The PDK used here is IHP SG13G2 with a modified .lib file: the timing, capacitance and power values were changed, while the .lef, .gds and wire RC files are unchanged. All results below are for the modified .lib, and differ from what the original PDK gives.

### src/rtl/event_decoder.sv
// Event decoder: 4-deep skid FIFO between the event router strobe and a
// valid/ready consumer. The head entry is unpacked into its fields, and the
// block flags bad packet types and FIFO overflow.
// The optional per-channel timestamp order check is enabled by defining
// EVENT_DECODER_TS_CHECK_EN.
module event_decoder #(
  parameter int WIDTH     = 64,
  parameter int DEPTH     = 4,
  parameter int CHIP_ID_W = 8
) (
  input  logic                     clk,
  input  logic                     reset,
  input  logic [WIDTH-2:0]         channel_event_in,
  input  logic                     load_event,
  input  logic                     evt_ready,
  output logic                     evt_valid,
  output logic [1:0]               pkt_type,
  output logic [CHIP_ID_W-1:0]     chip_id,
  output logic [5:0]               channel_id,
  output logic [30:0]              timestamp,
  output logic                     first_packet,
  output logic [9:0]               adc_data,
  output logic [1:0]               trigger_type,
  output logic [2:0]               fifo_status,
  output logic                     bad_type,
  output logic                     overflow,
  output logic [$clog2(DEPTH):0]   occupancy,
  output logic                     ts_order_err
);

  localparam int AW = $clog2(DEPTH);
  localparam int PW = AW + 1;
  localparam int EW = WIDTH - 1;

  logic [PW-1:0] wr_ptr_q, wr_ptr_d;
  logic [PW-1:0] rd_ptr_q, rd_ptr_d;
  logic [EW-1:0] mem_q [DEPTH];
  logic [EW-1:0] mem_d [DEPTH];
  logic          overflow_q, overflow_d;

  logic [PW-1:0] occ;
  logic          full;
  logic          rd_en;
  logic          wr_en;
  logic [EW-1:0] head;

  // The extra pointer bit lets a full FIFO be told apart from an empty one.
  assign occ       = wr_ptr_q - rd_ptr_q;
  assign full      = (occ == PW'(DEPTH));
  assign evt_valid = (occ != '0);
  assign rd_en     = evt_valid & evt_ready;
  // A read in the same cycle frees a slot, so a full FIFO can still accept.
  assign wr_en     = load_event & (~full | rd_en);
  assign head      = mem_q[rd_ptr_q[AW-1:0]];

  assign occupancy    = occ;
  assign overflow     = overflow_q;
  assign pkt_type     = head[1:0];
  assign chip_id      = head[2 +: CHIP_ID_W];
  assign channel_id   = head[15:10];
  assign timestamp    = head[46:16];
  assign first_packet = head[47];
  assign adc_data     = head[57:48];
  assign trigger_type = head[59:58];
  assign fifo_status  = head[62:60];
  assign bad_type     = evt_valid & (head[1:0] != 2'b01);

  // Next-state for the pointers, the storage and the sticky overflow flag.
  always_comb begin
    wr_ptr_d   = wr_ptr_q;
    rd_ptr_d   = rd_ptr_q;
    mem_d      = mem_q;
    overflow_d = overflow_q;
    if (wr_en) begin
      mem_d[wr_ptr_q[AW-1:0]] = channel_event_in;
      wr_ptr_d = wr_ptr_q + PW'(1);
    end
    if (rd_en) begin
      rd_ptr_d = rd_ptr_q + PW'(1);
    end
    if (load_event & full & ~rd_en) begin
      overflow_d = 1'b1;
    end
  end

  // FIFO state registers. Storage is cleared too, so the field outputs read 0 after reset.
  always_ff @(posedge clk or posedge reset) begin
    if (reset) begin
      wr_ptr_q   <= '0;
      rd_ptr_q   <= '0;
      overflow_q <= 1'b0;
      for (int i = 0; i < DEPTH; i++) begin
        mem_q[i] <= '0;
      end
    end else begin
      wr_ptr_q   <= wr_ptr_d;
      rd_ptr_q   <= rd_ptr_d;
      overflow_q <= overflow_d;
      mem_q      <= mem_d;
    end
  end

`ifdef EVENT_DECODER_TS_CHECK_EN
  logic [30:0] ts_tab_q [64];
  logic [30:0] ts_tab_d [64];
  logic [63:0] ts_vld_q, ts_vld_d;
  logic        ts_err_q, ts_err_d;

  // Compare each consumed event against the last timestamp seen on its channel.
  always_comb begin
    ts_tab_d = ts_tab_q;
    ts_vld_d = ts_vld_q;
    ts_err_d = 1'b0;
    if (rd_en) begin
      if (~first_packet && ts_vld_q[channel_id] &&
          (timestamp < ts_tab_q[channel_id])) begin
        ts_err_d = 1'b1;
      end
      ts_tab_d[channel_id] = timestamp;
      ts_vld_d[channel_id] = 1'b1;
    end
  end

  // Timestamp table and the one-cycle error pulse.
  always_ff @(posedge clk or posedge reset) begin
    if (reset) begin
      ts_vld_q <= '0;
      ts_err_q <= 1'b0;
      for (int i = 0; i < 64; i++) begin
        ts_tab_q[i] <= '0;
      end
    end else begin
      ts_tab_q <= ts_tab_d;
      ts_vld_q <= ts_vld_d;
      ts_err_q <= ts_err_d;
    end
  end

  assign ts_order_err = ts_err_q;
`else
  assign ts_order_err = 1'b0;
`endif

endmodule

### config.mk
export PLATFORM = ihp-sg13g2
export DESIGN_NAME = event_decoder
export DESIGN_NICKNAME = d
export VERILOG_FILES = /design/src/rtl/event_decoder.sv
export SDC_FILE = /design/constraint.sdc
export NUM_CORES = 1
export LEC_CHECK = 0
export BUFFER_PORTS_ARGS = -buffer_cell sg13g2_buf_2
export CELL_PAD_IN_SITES_DETAIL_PLACEMENT = 1
export CELL_PAD_IN_SITES_GLOBAL_PLACEMENT = 1
export CORE_ASPECT_RATIO = 1.5
export CORE_MARGIN = 22
export CORE_UTILIZATION = 25
export DETAILED_ROUTE_END_ITERATION = 7
export HOLD_SLACK_MARGIN = 0.02
export LIB_FILES = /design/modified/sg13g2_stdcell_typ_1p20V_25C.lib
export PLACE_DENSITY = 0.5
export SYNTH_ARGS = -nofsm -noshare
export SYNTH_HDL_FRONTEND = slang
export SYNTH_SLANG_ARGS = --single-unit
### constraint.sdc
create_clock -name clk -period 4.2 [get_ports clk]
set_clock_uncertainty 0.2 [all_clocks]
set_input_delay 0.42 -clock clk [delete_from_list [all_inputs] [get_ports clk]]
set_output_delay 0.42 -clock clk [all_outputs]
set_load 0.05 [all_outputs]
### ihp-sg13g2_excerpts/config.mk
# Excerpt of ihp-sg13g2/config.mk
# The design's config.mk overrides what is set with ?=.
export DONT_USE_CELLS += \
sg13g2_lgcp_1 \
sg13g2_sighold \
sg13g2_slgcp_1 \
sg13g2_dfrbp_2
export IO_PLACER_V ?= Metal2
export IO_PLACER_H ?= Metal3
export CORE_MARGIN ?= 17.5
export PLACE_DENSITY ?= 0.65
export MIN_ROUTING_LAYER    ?= Metal2
export MAX_ROUTING_LAYER    ?= Metal5
### ihp-sg13g2_excerpts/tech.lef
# Excerpt of ihp-sg13g2/lef/sg13g2_tech.lef
LAYER Metal2
  TYPE ROUTING ;
  DIRECTION VERTICAL ;
  PITCH 0.48 ;
  WIDTH 0.20 ;
END Metal2
LAYER Metal3
  TYPE ROUTING ;
  DIRECTION HORIZONTAL ;
  PITCH 0.42 ;
  WIDTH 0.20 ;
END Metal3
LAYER Metal4
  TYPE ROUTING ;
  DIRECTION VERTICAL ;
  PITCH 0.48 ;
  WIDTH 0.20 ;
END Metal4
LAYER Metal5
  TYPE ROUTING ;
  DIRECTION HORIZONTAL ;
  PITCH 0.42 ;
  WIDTH 0.20 ;
END Metal5
# Excerpt of ihp-sg13g2/lef/sg13g2_stdcell.lef
SITE CoreSite
  CLASS CORE ;
  SIZE 0.48 BY 3.78 ;
END CoreSite
### ihp-sg13g2_excerpts/setRC.tcl
# Excerpt of ihp-sg13g2/setRC.tcl
# Resistance in kohm and capacitance in pF, per um of wire. Final timing uses extracted values instead.
set_layer_rc -layer Metal2 -resistance 2.53519E-03 -capacitance 1.69121E-04
set_layer_rc -layer Metal3 -resistance 1.54329E-03 -capacitance 1.82832E-04
set_layer_rc -layer Metal4 -resistance 6.31424E-04 -capacitance 1.66454E-04
set_layer_rc -layer Metal5 -resistance 6.84051E-04 -capacitance 8.57431E-05
set_wire_rc -signal -resistance 2.07259E-03 -capacitance 1.73072E-04
set_wire_rc -clock -resistance 2.48603E-03 -capacitance 1.44812E-04
### ihp-sg13g2_excerpts/modified/cells.lib
/* Modified .lib (not the original IHP SG13G2 values) */
/* Excerpt of the modified library that the flow read. It holds, for a selection of cell families,
   the type with the most instances after synthesis of the first run. Some cells of the worst setup
   path after synthesis of the first run are included. Delay tables are given for some arcs of that
   path, cut to the rows and columns near its slews and loads. Of an arc's conditions, only those
   that set its delay on the path are kept. Further tables are examples, with their first few index
   points only. Everything else is left out. */
/* /design/modified/sg13g2_stdcell_typ_1p20V_25C.lib (modified) */
library (sg13g2_stdcell_typ_1p20V_25C) {
  delay_model : table_lookup;
  capacitive_load_unit (1,pf);
  leakage_power_unit : "1pW";
  time_unit : "1ns";
  voltage_unit : "1V";
  nom_voltage : 1.2;
  power_lut_template (POWER_7x7ds1) {
    variable_1 : input_transition_time;
    variable_2 : total_output_net_capacitance;
  }
  lu_table_template (TIMING_DELAY_7x7ds1) {
    variable_1 : input_net_transition;
    variable_2 : total_output_net_capacitance;
  }
  power_lut_template (passive_POWER_7x1ds1) {
    variable_1 : input_transition_time;
  }
  cell (sg13g2_a21oi_1) {
    area : 9.072;
    cell_leakage_power : 220.941;
    pin (Y) {
      direction : "output";
      function : "!((A1*A2)+B1)";
      timing () {
        related_pin : "A1";
        timing_sense : negative_unate;
        timing_type : combinational;
        cell_rise (TIMING_DELAY_7x7ds1) {
          index_1 ("0.0186, 0.0966, 0.174");
          index_2 ("0.001, 0.0234");
          values ( \
            "0.0253315, 0.0964996", \
            "0.0392298, 0.114027", \
            "0.0468378, 0.128764" \
          );
        }
      }
    }
    pin (A1) {
      direction : "input";
      capacitance : 0.00301392;
    }
    pin (A2) {
      direction : "input";
      capacitance : 0.00304949;
    }
    pin (B1) {
      direction : "input";
      capacitance : 0.00287829;
    }
  }
  cell (sg13g2_and2_1) {
    area : 9.072;
    cell_leakage_power : 161.004;
    pin (X) {
      direction : "output";
      function : "(A*B)";
      timing () {
        related_pin : "A";
        timing_sense : positive_unate;
        timing_type : combinational;
        cell_rise (TIMING_DELAY_7x7ds1) {
          index_1 ("0.174, 0.3294");
          index_2 ("0.0234, 0.039, 0.0648");
          values ( \
            "0.184489, 0.227027, 0.296667", \
            "0.216278, 0.258578, 0.327859" \
          );
        }
      }
    }
    pin (A) {
      direction : "input";
      capacitance : 0.00269511;
    }
    pin (B) {
      direction : "input";
      capacitance : 0.00268829;
    }
  }
  cell (sg13g2_buf_2) {
    area : 9.072;
    pin (X) {
      direction : "output";
      function : "A";
      timing () {
        related_pin : "A";
        timing_sense : positive_unate;
        timing_type : combinational;
        cell_fall (TIMING_DELAY_7x7ds1) {
          index_1 ("0.0186, 0.0966");
          index_2 ("0.001, 0.0468");
          values ( \
            "0.0579953, 0.11644", \
            "0.0924623, 0.152142" \
          );
        }
      }
    }
    pin (A) {
      direction : "input";
      capacitance : 0.00259307;
    }
  }
  cell (sg13g2_buf_8) {
    area : 23.5872;
    cell_leakage_power : 1323.04;
    pin (X) {
      direction : "output";
      function : "A";
      internal_power () {
        related_pin : "A";
        rise_power (POWER_7x7ds1) {
          index_1 ("0.0186, 0.0966");
          index_2 ("0.001, 0.1872");
          values ( \
            "0.036906, 0.0411269", \
            "0.036179, 0.0390997" \
          );
        }
      }
    }
    pin (A) {
      direction : "input";
      capacitance : 0.00848012;
    }
  }
  cell (sg13g2_dfrbpq_1) {
    area : 48.9888;
    cell_leakage_power : 602.409;
    pin (Q) {
      direction : "output";
      function : "IQ";
      timing () {
        related_pin : "CLK";
        timing_sense : non_unate;
        timing_type : rising_edge;
        cell_fall (TIMING_DELAY_7x7ds1) {
          index_1 ("0.0186, 0.0966, 0.174");
          index_2 ("0.001, 0.0234");
          values ( \
            "0.137314, 0.186115", \
            "0.170786, 0.219699", \
            "0.193288, 0.242175" \
          );
        }
      }
    }
    pin (CLK) {
      direction : "input";
      capacitance : 0.00384986;
      internal_power () {
        rise_power (passive_POWER_7x1ds1) {
          index_1 ("0.0186, 0.0966, 0.174");
          values ( \
            "0.0123724, 0.0119398, 0.0119693" \
          );
        }
      }
    }
    pin (D) {
      direction : "input";
      capacitance : 0.00197327;
    }
    pin (RESET_B) {
      direction : "input";
      capacitance : 0.00707046;
    }
    ff (IQ,IQN) {
      clear : "RESET_B'";
      clocked_on : "CLK";
      next_state : "D";
    }
  }
  cell (sg13g2_inv_1) {
    area : 5.4432;
    cell_leakage_power : 69.9336;
    pin (Y) {
      direction : "output";
      function : "!(A)";
      timing () {
        related_pin : "A";
        timing_sense : negative_unate;
        timing_type : combinational;
        cell_rise (TIMING_DELAY_7x7ds1) {
          index_1 ("0.0186, 0.0966, 0.174");
          index_2 ("0.001, 0.0234, 0.039");
          values ( \
            "0.0117219, 0.0483912, 0.0730381", \
            "0.022705, 0.072606, 0.0982349", \
            "0.0281918, 0.0917871, 0.120405" \
          );
        }
      }
    }
    pin (A) {
      direction : "input";
      capacitance : 0.00275275;
    }
  }
  cell (sg13g2_mux2_1) {
    area : 18.144;
    cell_leakage_power : 312.851;
    pin (X) {
      direction : "output";
      function : "(!S*A0)+(S*A1)";
      timing () {
        related_pin : "A0";
        timing_sense : positive_unate;
        timing_type : combinational;
        cell_rise (TIMING_DELAY_7x7ds1) {
          index_1 ("0.0186, 0.0966, 0.174");
          index_2 ("0.001, 0.0234");
          values ( \
            "0.0404365, 0.076582", \
            "0.0586134, 0.0949291", \
            "0.0709826, 0.107755" \
          );
        }
      }
      internal_power () {
        related_pin : "S";
        rise_power (POWER_7x7ds1) {
          index_1 ("0.0186, 0.0966");
          index_2 ("0.001, 0.0234, 0.039");
          values ( \
            "0.0108014, 0.0112543, 0.011287", \
            "0.0106927, 0.0111226, 0.0111921" \
          );
        }
      }
    }
    pin (A0) {
      direction : "input";
      capacitance : 0.00269713;
    }
    pin (A1) {
      direction : "input";
      capacitance : 0.00279807;
    }
    pin (S) {
      direction : "input";
      capacitance : 0.0048988;
    }
  }
  cell (sg13g2_nand3_1) {
    area : 9.072;
    cell_leakage_power : 178.729;
    pin (Y) {
      direction : "output";
      function : "!(A*B*C)";
      timing () {
        related_pin : "C";
        timing_sense : negative_unate;
        timing_type : combinational;
        cell_rise (TIMING_DELAY_7x7ds1) {
          index_1 ("0.0186, 0.0966");
          index_2 ("0.001, 0.0234");
          values ( \
            "0.0216568, 0.0661669", \
            "0.04261, 0.0963185" \
          );
        }
      }
    }
    pin (A) {
      direction : "input";
      capacitance : 0.00339813;
    }
    pin (B) {
      direction : "input";
      capacitance : 0.0035512;
    }
    pin (C) {
      direction : "input";
      capacitance : 0.00351542;
    }
  }
  cell (sg13g2_nor2_1) {
    area : 7.2576;
    cell_leakage_power : 96.1913;
    pin (Y) {
      direction : "output";
      function : "!(A+B)";
      timing () {
        related_pin : "A";
        timing_sense : negative_unate;
        timing_type : combinational;
        cell_rise (TIMING_DELAY_7x7ds1) {
          index_1 ("0.0186, 0.0966, 0.174");
          index_2 ("0.001, 0.0234, 0.039");
          values ( \
            "0.0377531, 0.155625, 0.236426", \
            "0.0590495, 0.183636, 0.264709", \
            "0.0706212, 0.208076, 0.290183" \
          );
        }
      }
    }
    pin (A) {
      direction : "input";
      capacitance : 0.00334475;
    }
    pin (B) {
      direction : "input";
      capacitance : 0.00321097;
    }
  }
  cell (sg13g2_o21ai_1) {
    area : 9.072;
    cell_leakage_power : 195.026;
    pin (Y) {
      direction : "output";
      function : "!((A1+A2)*B1)";
      timing () {
        related_pin : "A1";
        timing_sense : negative_unate;
        timing_type : combinational;
        cell_rise (TIMING_DELAY_7x7ds1) {
          index_1 ("0.0186, 0.0966, 0.174");
          index_2 ("0.001, 0.0234, 0.039");
          values ( \
            "0.0568153, 0.190083, 0.281336", \
            "0.0810461, 0.217627, 0.309121", \
            "0.0968014, 0.2412, 0.333029" \
          );
        }
      }
    }
    pin (A1) {
      direction : "input";
      capacitance : 0.00475389;
    }
    pin (A2) {
      direction : "input";
      capacitance : 0.00471025;
    }
    pin (B1) {
      direction : "input";
      capacitance : 0.00452558;
    }
  }
  cell (sg13g2_or3_2) {
    area : 14.5152;
    cell_leakage_power : 253.874;
    pin (X) {
      direction : "output";
      function : "(A+B+C)";
      timing () {
        related_pin : "A";
        timing_sense : positive_unate;
        timing_type : combinational;
        cell_rise (TIMING_DELAY_7x7ds1) {
          index_1 ("0.0186, 0.0966");
          index_2 ("0.001, 0.0468");
          values ( \
            "0.0469153, 0.0933194", \
            "0.0744944, 0.121344" \
          );
        }
      }
    }
    pin (A) {
      direction : "input";
      capacitance : 0.00255983;
    }
    pin (B) {
      direction : "input";
      capacitance : 0.00249632;
    }
    pin (C) {
      direction : "input";
      capacitance : 0.00237274;
    }
  }
  cell (sg13g2_tielo) {
    area : 7.2576;
    cell_leakage_power : 68.8391;
    pin (L_LO) {
      direction : "output";
      function : "0";
    }
  }
  cell (sg13g2_xnor2_1) {
    area : 14.5152;
    cell_leakage_power : 259.04;
    pin (Y) {
      direction : "output";
      function : "!(A^B)";
      timing () {
        related_pin : "B";
        timing_sense : positive_unate;
        timing_type : combinational;
        when : "A";
        cell_fall (TIMING_DELAY_7x7ds1) {
          index_1 ("0.0186, 0.0966");
          index_2 ("0.001, 0.0234");
          values ( \
            "0.0503579, 0.114233", \
            "0.0727706, 0.138335" \
          );
        }
      }
    }
    pin (A) {
      direction : "input";
      capacitance : 0.00624019;
    }
    pin (B) {
      direction : "input";
      capacitance : 0.00564802;
    }
  }
}
(results with the modified .lib)
# Yosys cells after proc, flatten, opt, wreduce, memory -nomap -nowiden
# Index checks and enable logic that the tools add are counted.
# totals
mem_count	0
regBits	259
elab_cells	33
output_inout_bits	70
latchBits	0
romBits	0
mem_bits_rw	0
# classes
n_lt_le_gt_ge	3
reduce_logical	2
n_mux	6
mul	0
bitwise_logic	10
div_mod_pow	0
n_eq_ne	2
shifts	0
add_sub_neg	3
# op_table
op	count
$bwmux W252	1
$mux W63	3
$bmux W63 S2	1
$demux W63 S2	1
$add A3 B1 Y3 const B	2
$ge A3 B3 Y1 const B	2
$not A2 Y3	2
$and A1 B1 Y1	5
$eq A3 B3 Y1 const B	1
$lt A3 B1 Y1 const B	1
$reduce_bool A3 Y1	1
$sub A3 B3 Y3	1
$ne A2 B1 Y1 const B	1
$not A1 Y1	2
$logic_and A1 B1 Y1	1
$or A1 B1 Y1	1

# Longest topological paths before layout
# Gate-level depths: netlist of the first run.
# depth
word_depth	6
mapped_depth	8
mapped_depth_nobuf	5

# Least setup slack after synthesis of the first run
# Ideal clock, no wire load.
# synth_timing
kind	reg2out
from	register wr_ptr_q[1]
to	output bad_type
slack_ns	2.715
path_buffers	2
required_time_ns	3.580
t_arrival_ns	0.865
path_stages_with_launch	6
cell_sequence	dfrbpq_1 > buf_2 > xnor2_1 > nand3_1 > buf_1 > and2_1
# synth_via
elab_chain_cells	3
# synth_lines
element	line_no	text
from (decl)	35	logic [PW-1:0] wr_ptr_q, wr_ptr_d;
from (signal assigned)	96	wr_ptr_q <= wr_ptr_d;
$sub A3 B3 Y3	48	assign occ = wr_ptr_q - rd_ptr_q;
$reduce_bool A3 Y1	50	assign evt_valid = (occ != '0);
via evt_valid	16	output logic evt_valid,
$and A1 B1 Y1	66	assign bad_type = evt_valid & (head[1:0] != 2'b01);
to (decl)	25	output logic bad_type,
# The timed path passes the listed nets, and every way through them passes these cells.

# Worst setup path in the final report of the first run
# layout_timing
from	register rd_ptr_q[0]
to	output adc_data[0]
# layout_via
elab_chain_cells	4
# layout_lines
element	line_no	text
from (decl)	36	logic [PW-1:0] rd_ptr_q, rd_ptr_d;
from (signal assigned)	97	rd_ptr_q <= rd_ptr_d;
$not A2 Y3 (not written as such)	54	assign head = mem_q[rd_ptr_q[AW-1:0]];
$bmux W63 S2	54	
$mux W63 (not written as such) (2 in a row)	54	
to (decl)	22	output logic [9:0] adc_data,
# Every way passes these cells. The select of a mux whose other input is x is not followed.

# Cells and area after synthesis of the first run, for the excerpt's cell types
# synth_cell_usage
cell	count	total_area_um2
dfrbpq_1	259	12688.1
mux2_1	190	3447.4
buf_8	29	684.0
buf_2	9	81.6
xnor2_1	7	101.6
a21oi_1	5	45.4
nand3_1	5	45.4
inv_1	5	27.2
nor2_1	4	29.0
or3_2	1	14.5
and2_1	1	9.1
o21ai_1	1	9.1
tielo	1	7.3
other types (11)	152	3935.4
all cells	669	21125.1

# Cell delays on the worst setup path before layout of the first run
# Ideal clock, no wire load.
# synth_launch
kind	reg2out
launch_clock_arrival_ns	0.0000
# synth_arcs
cell	arc	edge_in_out	input_slew_ns	fanout	load_cap_pF	cell_delay_ns	out_arrival_ns
dfrbpq_1	CLK -> Q	rise -> fall	0.0000	1	0.0026	0.1327	0.1327
buf_2	A -> X	fall -> fall	0.0169	9	0.0312	0.0958	0.2285
xnor2_1	B -> Y	fall -> fall	0.0564	4	0.0154	0.1027	0.3312
nand3_1	C -> Y	fall -> rise	0.0763	1	0.0023	0.0401	0.3713
buf_1	A -> X	rise -> rise	0.0305	5	0.0637	0.2212	0.5925
and2_1	A -> X	rise -> rise	0.2530	1	0.0500	0.2727	0.8652
# synth_path_end
t_arrival_ns	0.8652
required_time_ns	3.5800
slack_ns	2.7148

(results with the modified .lib)
==> results of run 1 <==
[layer usage]
metal	up-vias	routed length, um
Metal5	-	0
Metal4	0	47
Metal2	3038	21000
Metal3	10	20400
Metal1	3243	-
[how the worst min path moves through the flow]
stage,end,startpoint
CTS,mem_q[66],mem_q[66]
floorplan,mem_q[63],mem_q[63]
detailed placement,mem_q[202],mem_q[202]
global placement,overflow,overflow
global route,mem_q[47],mem_q[47]
finish,mem_q[22],mem_q[22]
[final cells by class]
class | instances | area share
clock buffers | 51 | 0.0934
inverters | 5 | 0.00119
multi-input cells | 355 | 0.307
flip-flops and latches | 259 | 0.519
tie cells | 1 | 0.000297
repair buffers | 232 | 0.0789
[placed cells by master (no fill, tap or decap)]
cell type and count:
a21oi_1 5, and2_1 1, buf_1 97, buf_16 50
buf_2 135, buf_4 1, dfrbpq_1 259, inv_1 4
inv_2 1, mux2_1 190, mux2_2 63, mux4_1 63
nand2_1 4, nand2b_1 4, nand3_1 5, nor2_1 4
nor2b_1 2, nor3_1 1, nor3_2 1, o21ai_1 1
or3_2 1, tielo 1, xnor2_1 7, xor2_1 3
[power breakdown]
group | switching, mW | internal (mW)
Sequential | 0.431 | 5.67
Clock | 0.898 | 1.74
Combinational | 2.25 | 2.37
Total | 3.57 | 9.78
[per-stage QoR]
stage | util | power [mW] | worst slack (ns)
detailed placement | 0.263 | 10.9 | 1.97
finish | 0.290 | 13.4 | 1.78
global placement | 0.263 | 10.8 | 1.99
CTS | 0.290 | 13.5 | 1.65
floorplan | - | 9.80 | 1.67
global route | 0.290 | 13.9 | 1.56
[cell families (layout without fill, tap and decap cells)]
| family | Yosys count | count (layout) | synth area share |
|---|---|---|---|
| buffers and inverters | 54 | 288 | 0.0435 |
| DFF | 259 | 259 | 0.601 |
| and+or+nand+nor | 23 | 23 | 0.00979 |
| AOI/OAI and AO/OA | 6 | 6 | 0.00258 |
| xor gates and xnor gates | 10 | 10 | 0.00687 |
| other | 1 | 1 | 0.000344 |
| muxes | 316 | 316 | 0.336 |
[state kept, by name, summed over array words and instances (netlist names)]
name,cells
mem_q,252
overflow,1
rd_ptr_q,3
wr_ptr_q,3
[synthesized netlist by cell type]
| cell type | instances | area [um^2] |
|---|---|---|
| tielo | 1 | 7.26 |
| nand3_1 | 5 | 45.4 |
| xnor2_1 | 7 | 102 |
| o21ai_1 | 1 | 9.07 |
| and2_1 | 1 | 9.07 |
| nand2_1 | 4 | 29.0 |
| nor2b_1 | 2 | 18.1 |
| nor3_1 | 1 | 9.07 |
| buf_8 | 29 | 684 |
| dfrbpq_1 | 259 | 12700 |
| mux2_2 | 63 | 1260 |
| nor3_2 | 1 | 16.3 |
| buf_1 | 9 | 65.3 |
| a21oi_1 | 5 | 45.4 |
| xor2_1 | 3 | 43.5 |
| inv_1 | 5 | 27.2 |
| mux4_1 | 63 | 2400 |
| buf_4 | 1 | 14.5 |
| buf_16 | 1 | 45.4 |
| buf_2 | 9 | 81.6 |
| nor2_1 | 4 | 29.0 |
| nand2b_1 | 4 | 36.3 |
| mux2_1 | 190 | 3450 |
| or3_2 | 1 | 14.5 |
[worst max-delay path, delay by kind of cell (launching register included)]
family / cells / cell delay [ns]
buffers and inverters: 4 / 1.14
flip-flops: 1 / 0.24
multiplexers: 1 / 0.17
==> flow_metrics.env, run 1 <==
export IMPL_crit_arrival_ns=1.80
export IMPL_r2r_start="wr_ptr_q[2]"
export IMPL_dr_pass1_iters=4
export IMPL_hold_slack_ns=0.0373
export IMPL_cts_root_buf="buf_16"
export IMPL_slowest_delay_ns=0.38
export IMPL_drt_iter0_markers=165
export IMPL_cts_tree="built"
export IMPL_yosys_warnings=1
export IMPL_finalCritPeriodShare=0.577
export IMPL_core_area_mm2=0.0843
export IMPL_vias=6291
export IMPL_reg2reg_depth=7
export IMPL_cts_htree_levels=3
export IMPL_critPathLaunch="rd_ptr_q[0]"
export IMPL_max_cap_violations=0
export IMPL_min_period_ns=2.42
export IMPL_die_width_um=281
export IMPL_numCtsBuffers=42
export IMPL_multi_input_area_mm2=0.00751
export IMPL_finalMaxSlewViolations=0
export IMPL_min_path_cells=1
export IMPL_drv_fanout=0
export IMPL_antenna_found_initial=0
export IMPL_gr_total_overflow=0
export IMPL_cts_sinks=259
export IMPL_synth_seq_cells=259
export IMPL_clk_latency_ns=0.25
export IMPL_rrSetupSlack_ns=2.24
export IMPL_crit_fanout=8
export IMPL_worst_setup_path_type="reg -> out"
export IMPL_postSynthAreaPerCell_um2=31.6
export IMPL_rsz0062_at_grt="false"
export IMPL_holdBufCountCts=0
export IMPL_cpMaxStageDelayCell="buf_1"
export IMPL_p_per_area_mw_per_mm2=546
export IMPL_portBuffers=135
export IMPL_final_setup_tns_ns=0
export IMPL_dp_hpwl_mm=30.8
export IMPL_area_growth_pct=15.7
export IMPL_grt_pass1_wl_mm=61.6
export IMPL_cts_resized=0
export IMPL_hp_class="reg -> reg"
export IMPL_fillCellCount=5552
export IMPL_setup_violations=0
export IMPL_status="finished, final reports clean"
export IMPL_post_drt_wl_per_cell_um=45.9
export IMPL_design_die_area_mm2=0.113
export IMPL_vdd_drop_max_mv=3.96
export IMPL_use_metal4=0
export IMPL_synthCells=669
export IMPL_finalNonFillerCells=903
export IMPL_grt_pass1_vias=7608
export IMPL_gp_congestion=0.516
export IMPL_path_cells="buf_1 > buf_1 > buf_1 > mux4_1 > buf_2"
export IMPL_layout_nets=963
export IMPL_clock_fmax_mhz=413
export IMPL_synth_nets=736
export IMPL_cpMostUsedCell="buf_1"
export IMPL_worstMarginPinSlew_ns=0.404
export IMPL_worstReg2RegEnd="mem_q[219]"
export IMPL_ff_latch_area_mm2=0.0127
export IMPL_yosysUniqueCellTypes=24
export IMPL_metal3_usage=0.0851
export IMPL_diodes=0
export IMPL_synthesis_area_mm2=0.0211
export IMPL_grt_busiest_layer="Metal2"
export IMPL_grt_max_degree=9
export IMPL_row_count=94
export IMPL_p_leak_nw=4700
export IMPL_wirelength_mm=41.4
export IMPL_cp_data_required_time_ns=3.58
export IMPL_ctsLongestPathBuffers=3
export IMPL_cp_end_kind="output port"
export IMPL_finish_instance_area_mm2=0.0244
export IMPL_taps=0
export IMPL_post_cts_setup_buffers=0
export IMPL_clkTransAtPathRegs_ns=0.02
export IMPL_gr_usage_metal2=0.112
export IMPL_io_pins=137
export IMPL_drc_errors=0
export IMPL_dieHeight_um=400
export IMPL_start_util=0.251
export IMPL_ant_nets=0
export IMPL_placed_cells=852
export IMPL_gr_usage_all_layers=0.0487
export IMPL_cp_start_kind="flip-flop"
export IMPL_hold_violations=0
export IMPL_postPlaceCellArea_mm2=0.0222
export IMPL_drive_above_1_share=0.279
export IMPL_max_slew_margin=0.839
export IMPL_cp_endpoint="adc_data[0]"
export IMPL_vias_per_cell=6.97
export IMPL_ys_seq_area_frac=0.601
Power figures use the tool's default switching activity.
==> run 2, diff against run 1 <==
ABC_AREA = 1   (was default)
PLACE_DENSITY = 0.53   (was 0.5)
clock period = 2.1 ns   (was 4.2 ns; I/O delays follow)
(results with the modified .lib)
==> run 2 against run 1 <==
Compared with the run above:
- synthesized cell count rose by 110%
- register-to-register slack got worse by 2.1 ns
- wire length rose by 49%
- die area rose by 8.9%
- area after synthesis rose by 10%
- non-clock buffer count rose by 218
- critical path type is now reg -> reg
==> flow_metrics.env, run 2 <==
export IMPL_max_cap_violations=0
export IMPL_status="finished, final reports clean"
export IMPL_power_frac_seq=0.438
export IMPL_yosys_top_cells_count="a21oi_1 (511), dfrbpq_1 (259), nand2_1 (138)"
export IMPL_yosys_most_used_dff="dfrbpq_1"
export IMPL_finish_instance_area_mm2=0.0280
export IMPL_finalCritPeriodShare=0.927
export IMPL_layout_setup_ws_ns=0.153
export IMPL_taps=0
export IMPL_gr_usage_all_layers=0.0661
export IMPL_max_slew_margin=0.878
export IMPL_wirelength_mm=61.7
export IMPL_largest_register_ffs=252
export IMPL_layout_commonest_cell="a21oi_1"
export IMPL_grt_max_degree=9
export IMPL_numCtsBuffers=42
export IMPL_drc_errors=0
export IMPL_top_regs="mem_q: 252 flops, rd_ptr_q: 3 flops, wr_ptr_q: 3 flops"
export IMPL_cts_tree="built"
export IMPL_gr_total_overflow=0
export IMPL_synth_seq_cells=259
export IMPL_min_period_ns=1.95
export IMPL_clock_fmax_mhz=514
export IMPL_grt_pass1_vias=12317
export IMPL_dieHeight_um=418
export IMPL_synth_nets=1450
export IMPL_yosysMostFrequentCell="a21oi_1"
export IMPL_vias_per_cell=6.29
export IMPL_grt_pass1_wl_mm=93.0
export IMPL_worstMarginPinSlew_ns=0.305
export IMPL_p_leak_nw=5030
export IMPL_ys_seq_area_frac=0.544
export IMPL_p_int_mw=17.6
export IMPL_antenna_found_initial=0
export IMPL_gp_congestion=0.502
export IMPL_design_die_area_mm2=0.123
export IMPL_drt_iter0_markers=341
export IMPL_final_cell_mix="a21oi_1 (511), dfrbpq_1 (259), buf_1 (203), buf_2 (157), nand2_1 (138)"
export IMPL_cts_htree_levels=3
export IMPL_portBuffers=135
export IMPL_synth_compound_area_frac=0.201
export IMPL_yosys_warnings=1
export IMPL_p_clk_frac=0.195
export IMPL_synthCells=1383
export IMPL_power_total_mw=27.1
export IMPL_cts_sinks=259
export IMPL_clk_latency_ns=0.26
export IMPL_hp_class="reg -> reg"
export IMPL_dr_pass1_iters=4
export IMPL_post_drt_wl_per_cell_um=34.9
export IMPL_cp_end_kind="flip-flop"
export IMPL_finalMaxSlewViolations=0
export IMPL_yosysUniqueCellTypes=22
export IMPL_final_setup_tns_ns=0
export IMPL_regMostFlops="mem_q"
export IMPL_synth_top_cell_area_share=0.544
export IMPL_diodes=0
export IMPL_drive_above_1_share=0.127
export IMPL_switching_share=0.350
export IMPL_rsz0062_at_grt="false"
export IMPL_vdd_drop_max_mv=11.0
export IMPL_finish_utilization=0.304
export IMPL_ant_nets=0
export IMPL_die_width_um=293
export IMPL_crit_arrival_ns=1.90
export IMPL_row_count=98
export IMPL_combPwrFrac=0.367
export IMPL_clkTransAtPathRegs_ns=0.03
export IMPL_p_switching_mw=9.49
export IMPL_p_per_area_mw_per_mm2=967
export IMPL_dp_hpwl_mm=46.3
export IMPL_area_growth_pct=20.3
export IMPL_core_area_mm2=0.0923
export IMPL_cp_start_kind="flip-flop"
export IMPL_start_util=0.253
export IMPL_ctsLongestPathBuffers=3
export IMPL_vias=11126
export IMPL_hold_violations=0
export IMPL_postPlaceCellArea_mm2=0.0244
export IMPL_synthSimpleGateAreaFrac=0.143
export IMPL_crit_fanout=8
export IMPL_yosys_area_top_type="dfrbpq_1"
export IMPL_synthMuxAreaShare=0.00156
export IMPL_synthesis_area_mm2=0.0233
export IMPL_ys_top_cells_by_area="dfrbpq_1 (54%), a21oi_1 (20%), buf_8 (5.1%), nand2b_1 (4.9%), nand3_1 (4.9%)"
export IMPL_synth_xor_xnor_area_share=0.00623
export IMPL_drv_fanout=0
export IMPL_setup_violations=0
export IMPL_cts_root_buf="buf_16"
export IMPL_place_ws_ns=0.392
export IMPL_cp_data_required_time_ns=2.06
export IMPL_worst_setup_path_type="reg -> reg"
export IMPL_postSynthAreaPerCell_um2=16.9
export IMPL_layout_nets=1829
export IMPL_io_pins=137
export IMPL_synth_comb_area_leader="compound AO/OA/AOI/OAI gates"
==> run 2: what timing repair did <==
action / in CTS / in global routing
endpoints found under the setup margin: 0 / 13
resized for setup: 0 / 2
setup buffers: 0 / 0
hold buffers: 84 / 0
hold endpoints to repair: 257 / 0
==> run 2: kinds of logic after synthesis <==
family | count (synthesis)
compound gates | 514
simple gates | 395
flops | 259
buf+inv | 202
xor+xnor | 10
mux | 2
other cells | 1
==> run 2: power by group through the flow <==
| stage | combinational [mW] | clock [mW] | sequential (mW) |
|---|---|---|---|
| floorplan | 7.18 | 0 | 11.7 |
| global placement | 9.78 | 0 | 11.9 |
| detailed placement | 9.88 | 0 | 11.9 |
| CTS | 10.2 | 5.32 | 11.9 |
| global route | 11.0 | 5.51 | 12.0 |
| finish | 9.97 | 5.28 | 11.9 |
==> run 2: worst max-delay path, cell delays in order, from the launching register on <==
cell	delay, ns
dfrbpq_1	0.27
inv_8	0.03
nand2_2	0.04
a21oi_2	0.06
xnor2_1	0.09
a21oi_2	0.13
buf_2	0.16
nand2_1	0.07
inv_4	0.03
buf_2	0.14
buf_1	0.20
a21oi_1	0.05
dlygate4sd3_1	0.36
==> run 2: final timing paths <==
kind | startpoint | to | slack, ns | cells after the start
max | wr_ptr_q[0] | mem_q[27] | 0.15 | 12
min | mem_q[246] | mem_q[246] | 0.02 | 2
max reg2reg | wr_ptr_q[0] | mem_q[27] | 0.15 | 12
min reg2reg | mem_q[246] | mem_q[246] | 0.02 | 2
max in group asynchronous | reset | mem_q[4] | 0.70 | 6
min in group asynchronous | reset | mem_q[210] | 0.38 | 4
==> run 2: stage by stage <==
| step | cells | hold slack [ns] |
|---|---|---|
| floorplan | 1383 | 0.00384 |
| detailed placement | 1634 | 0.0116 |
| global route | 1768 | 0.0267 |
| CTS | 1768 | 0.0201 |
| global placement | 1634 | 0.00912 |
| finish | 1768 | 0.0180 |
==> run 2: area by class of cell <==
class | instances | area (um^2)
fillers | 6555 | 64200
flip-flops and latches | 259 | 12700
inverters | 87 | 519
multi-input cells | 921 | 8190
clock inverters | 1 | 18.1
tie cells | 1 | 7.26
repair buffers | 450 | 4390
clock buffers | 49 | 2220
==> run 2: routing by layer <==
layer	vias up	global-route usage	wire (um)
Metal1	5675	-	-
Metal2	5337	0.165	33700
Metal3	110	0.105	27400
Metal4	4	0	615
Metal5	-	0	8
==> run 3, diff against run 2 <==
CORE_ASPECT_RATIO = default   (was 1.5)
(results with the modified .lib)
==> run 3 against run 2 <==
Compared with the run above:
- register-to-register slack improved by 0.07 ns
- cell count is 0.23% lower
- worst hold slack improved by 0.00070 ns
- die area is 0.45% lower
- sequential power about the same
- clock-buffer cell count did not move
- global-route usage shrank 0.055 points
- power is 0.39% lower
- wire length shrank 0.78%
- via count shrank 1.4%
- non-clock buffer count fell by 4
==> flow_metrics.env, run 3 (same netlist as run 2, synthesis figures left out) <==
export IMPL_design_die_area_mm2=0.122
export IMPL_vdd_drop_max_mv=9.05
export IMPL_row_count=80
export IMPL_dieHeight_um=349
export IMPL_max_slew_margin=0.844
export IMPL_grt_pass1_wl_mm=92.6
export IMPL_gp_congestion=0.499
export IMPL_crit_fanout=8
export IMPL_largest_register_ffs=252
export IMPL_drc_errors=0
export IMPL_clock_fmax_mhz=528
export IMPL_metal3_length_mm=29.3
export IMPL_grt_pass1_vias=12304
export IMPL_finish_utilization=0.303
export IMPL_ctsLongestPathBuffers=3
export IMPL_numCtsBuffers=42
export IMPL_worstMarginPinSlew_ns=0.392
export IMPL_cp_start_kind="flip-flop"
export IMPL_place_ws_ns=0.275
export IMPL_max_cap_violations=0
export IMPL_final_setup_tns_ns=0
export IMPL_gr_total_overflow=0
export IMPL_cp_data_required_time_ns=1.69
export IMPL_cts_root_buf="buf_16"
export IMPL_die_width_um=349
export IMPL_ant_nets=0
export IMPL_drive_above_1_share=0.124
export IMPL_final_cell_mix="a21oi_1 (511), dfrbpq_1 (259), buf_1 (205), buf_2 (152), nand2_1 (138)"
export IMPL_drt_iter0_markers=379
export IMPL_p_per_area_mw_per_mm2=966
export IMPL_clkTransAtPathRegs_ns=0.03
export IMPL_rsz0062_at_grt="false"
export IMPL_status="finished, final reports clean"
export IMPL_min_period_ns=1.90
export IMPL_cts_tree="built"
export IMPL_vias=10970
export IMPL_taps=0
export IMPL_setup_violations=0
export IMPL_worst_setup_path_type="reg -> out"
export IMPL_antenna_found_initial=0
export IMPL_io_pins=137
export IMPL_cts_htree_levels=3
export IMPL_vias_per_cell=6.22
export IMPL_cts_sinks=259
export IMPL_regMostFlops="mem_q"
export IMPL_clk_latency_ns=0.26
export IMPL_top_layer="Metal4"
export IMPL_gr_usage_all_layers=0.0655
export IMPL_finalMaxSlewViolations=0
export IMPL_dr_pass1_iters=4
export IMPL_crit_arrival_ns=1.49
export IMPL_layout_nets=1825
export IMPL_drv_fanout=0
export IMPL_dp_hpwl_mm=46.0
export IMPL_wl_metal4_um=199
export IMPL_diodes=0
export IMPL_core_area_mm2=0.0922
export IMPL_metal2Wirelength_mm=31.8
export IMPL_start_util=0.253
export IMPL_post_drt_wl_per_cell_um=34.7
export IMPL_finalCritPeriodShare=0.903
export IMPL_area_growth_pct=20.0
export IMPL_layout_commonest_cell="a21oi_1"
export IMPL_portBuffers=135
export IMPL_p_leak_nw=5020
export IMPL_layout_setup_ws_ns=0.205
export IMPL_top_regs="mem_q: 252 flops, rd_ptr_q: 3 flops, wr_ptr_q: 3 flops"
export IMPL_grt_max_degree=9
export IMPL_hp_class="reg -> reg"
export IMPL_wirelength_mm=61.2
export IMPL_hold_violations=0
export IMPL_cp_end_kind="output port"
[run 3: cell types whose count changed in the layout (fill, tap and decap cells not counted)]
cell,before,now
buf_8,4,2
buf_1,203,205
dlygate4sd3_1,84,83
buf_2,157,152
buf_4,2,4
[run 3: final timing paths]
check,start,endpoint,slack (ns),cells after the start
worst max-delay path,rd_ptr_q[0],timestamp[4],0.20,7
worst min-delay path,mem_q[204],mem_q[204],0.02,2
worst max register to register,rd_ptr_q[1],mem_q[176],0.22,11
worst min register to register,mem_q[204],mem_q[204],0.02,2
max in group asynchronous,reset,mem_q[129],0.71,6
min in group asynchronous,reset,mem_q[153],0.32,3
[run 3: cell type report]
class	count	area, um^2
Inverter	87	519
Clock inverter	1	18.1
Timing Repair Buffer	446	4330
Fill cell	6578	64200
Tie cell	1	7.26
Clock buffer	49	2220
Sequential cell	259	12700
Multi-Input combinational cell	921	8190
[run 3: timing repair]
item | CTS | global route
gates resized for setup | 1 | 4
hold endpoints to repair | 261 | 0
hold buffers | 83 | 0
setup buffers | 0 | 0
endpoints found under the setup margin | 8 | 16
[run 3: through the flow]
stage               std cells  cell area (um^2)  power [mW]  hold slack, ns
floorplan                1383             23300        18.8         0.00384
global placement         1631             24400        21.6          0.0100
detailed placement       1631             24400        21.7          0.0111
CTS                      1764             28000        27.3          0.0201
global route             1764             28000        28.5          0.0253
finish                   1764             28000        27.0          0.0187
[run 3: per-layer routing]
metal,track usage,up-vias
Metal4,0.000139,0
Metal1,-,5662
Metal2,0.151,5265
Metal5,0,-
Metal3,0.114,43
[run 3: report_power, final]
group          switching [mW]  internal, mW  total [mW]
Combinational            6.74          3.13        9.87
Sequential              0.820          11.1        11.9
Clock                    1.87          3.41        5.28
[run 3: worst max-delay path: stages, from the launching register on]
cell and delay, ns:
dfrbpq_1 0.22, buf_1 0.19, buf_1 0.25, buf_1 0.24, nand2b_1 0.07, nand3_1 0.05, nand3_1 0.06, buf_2 0.14
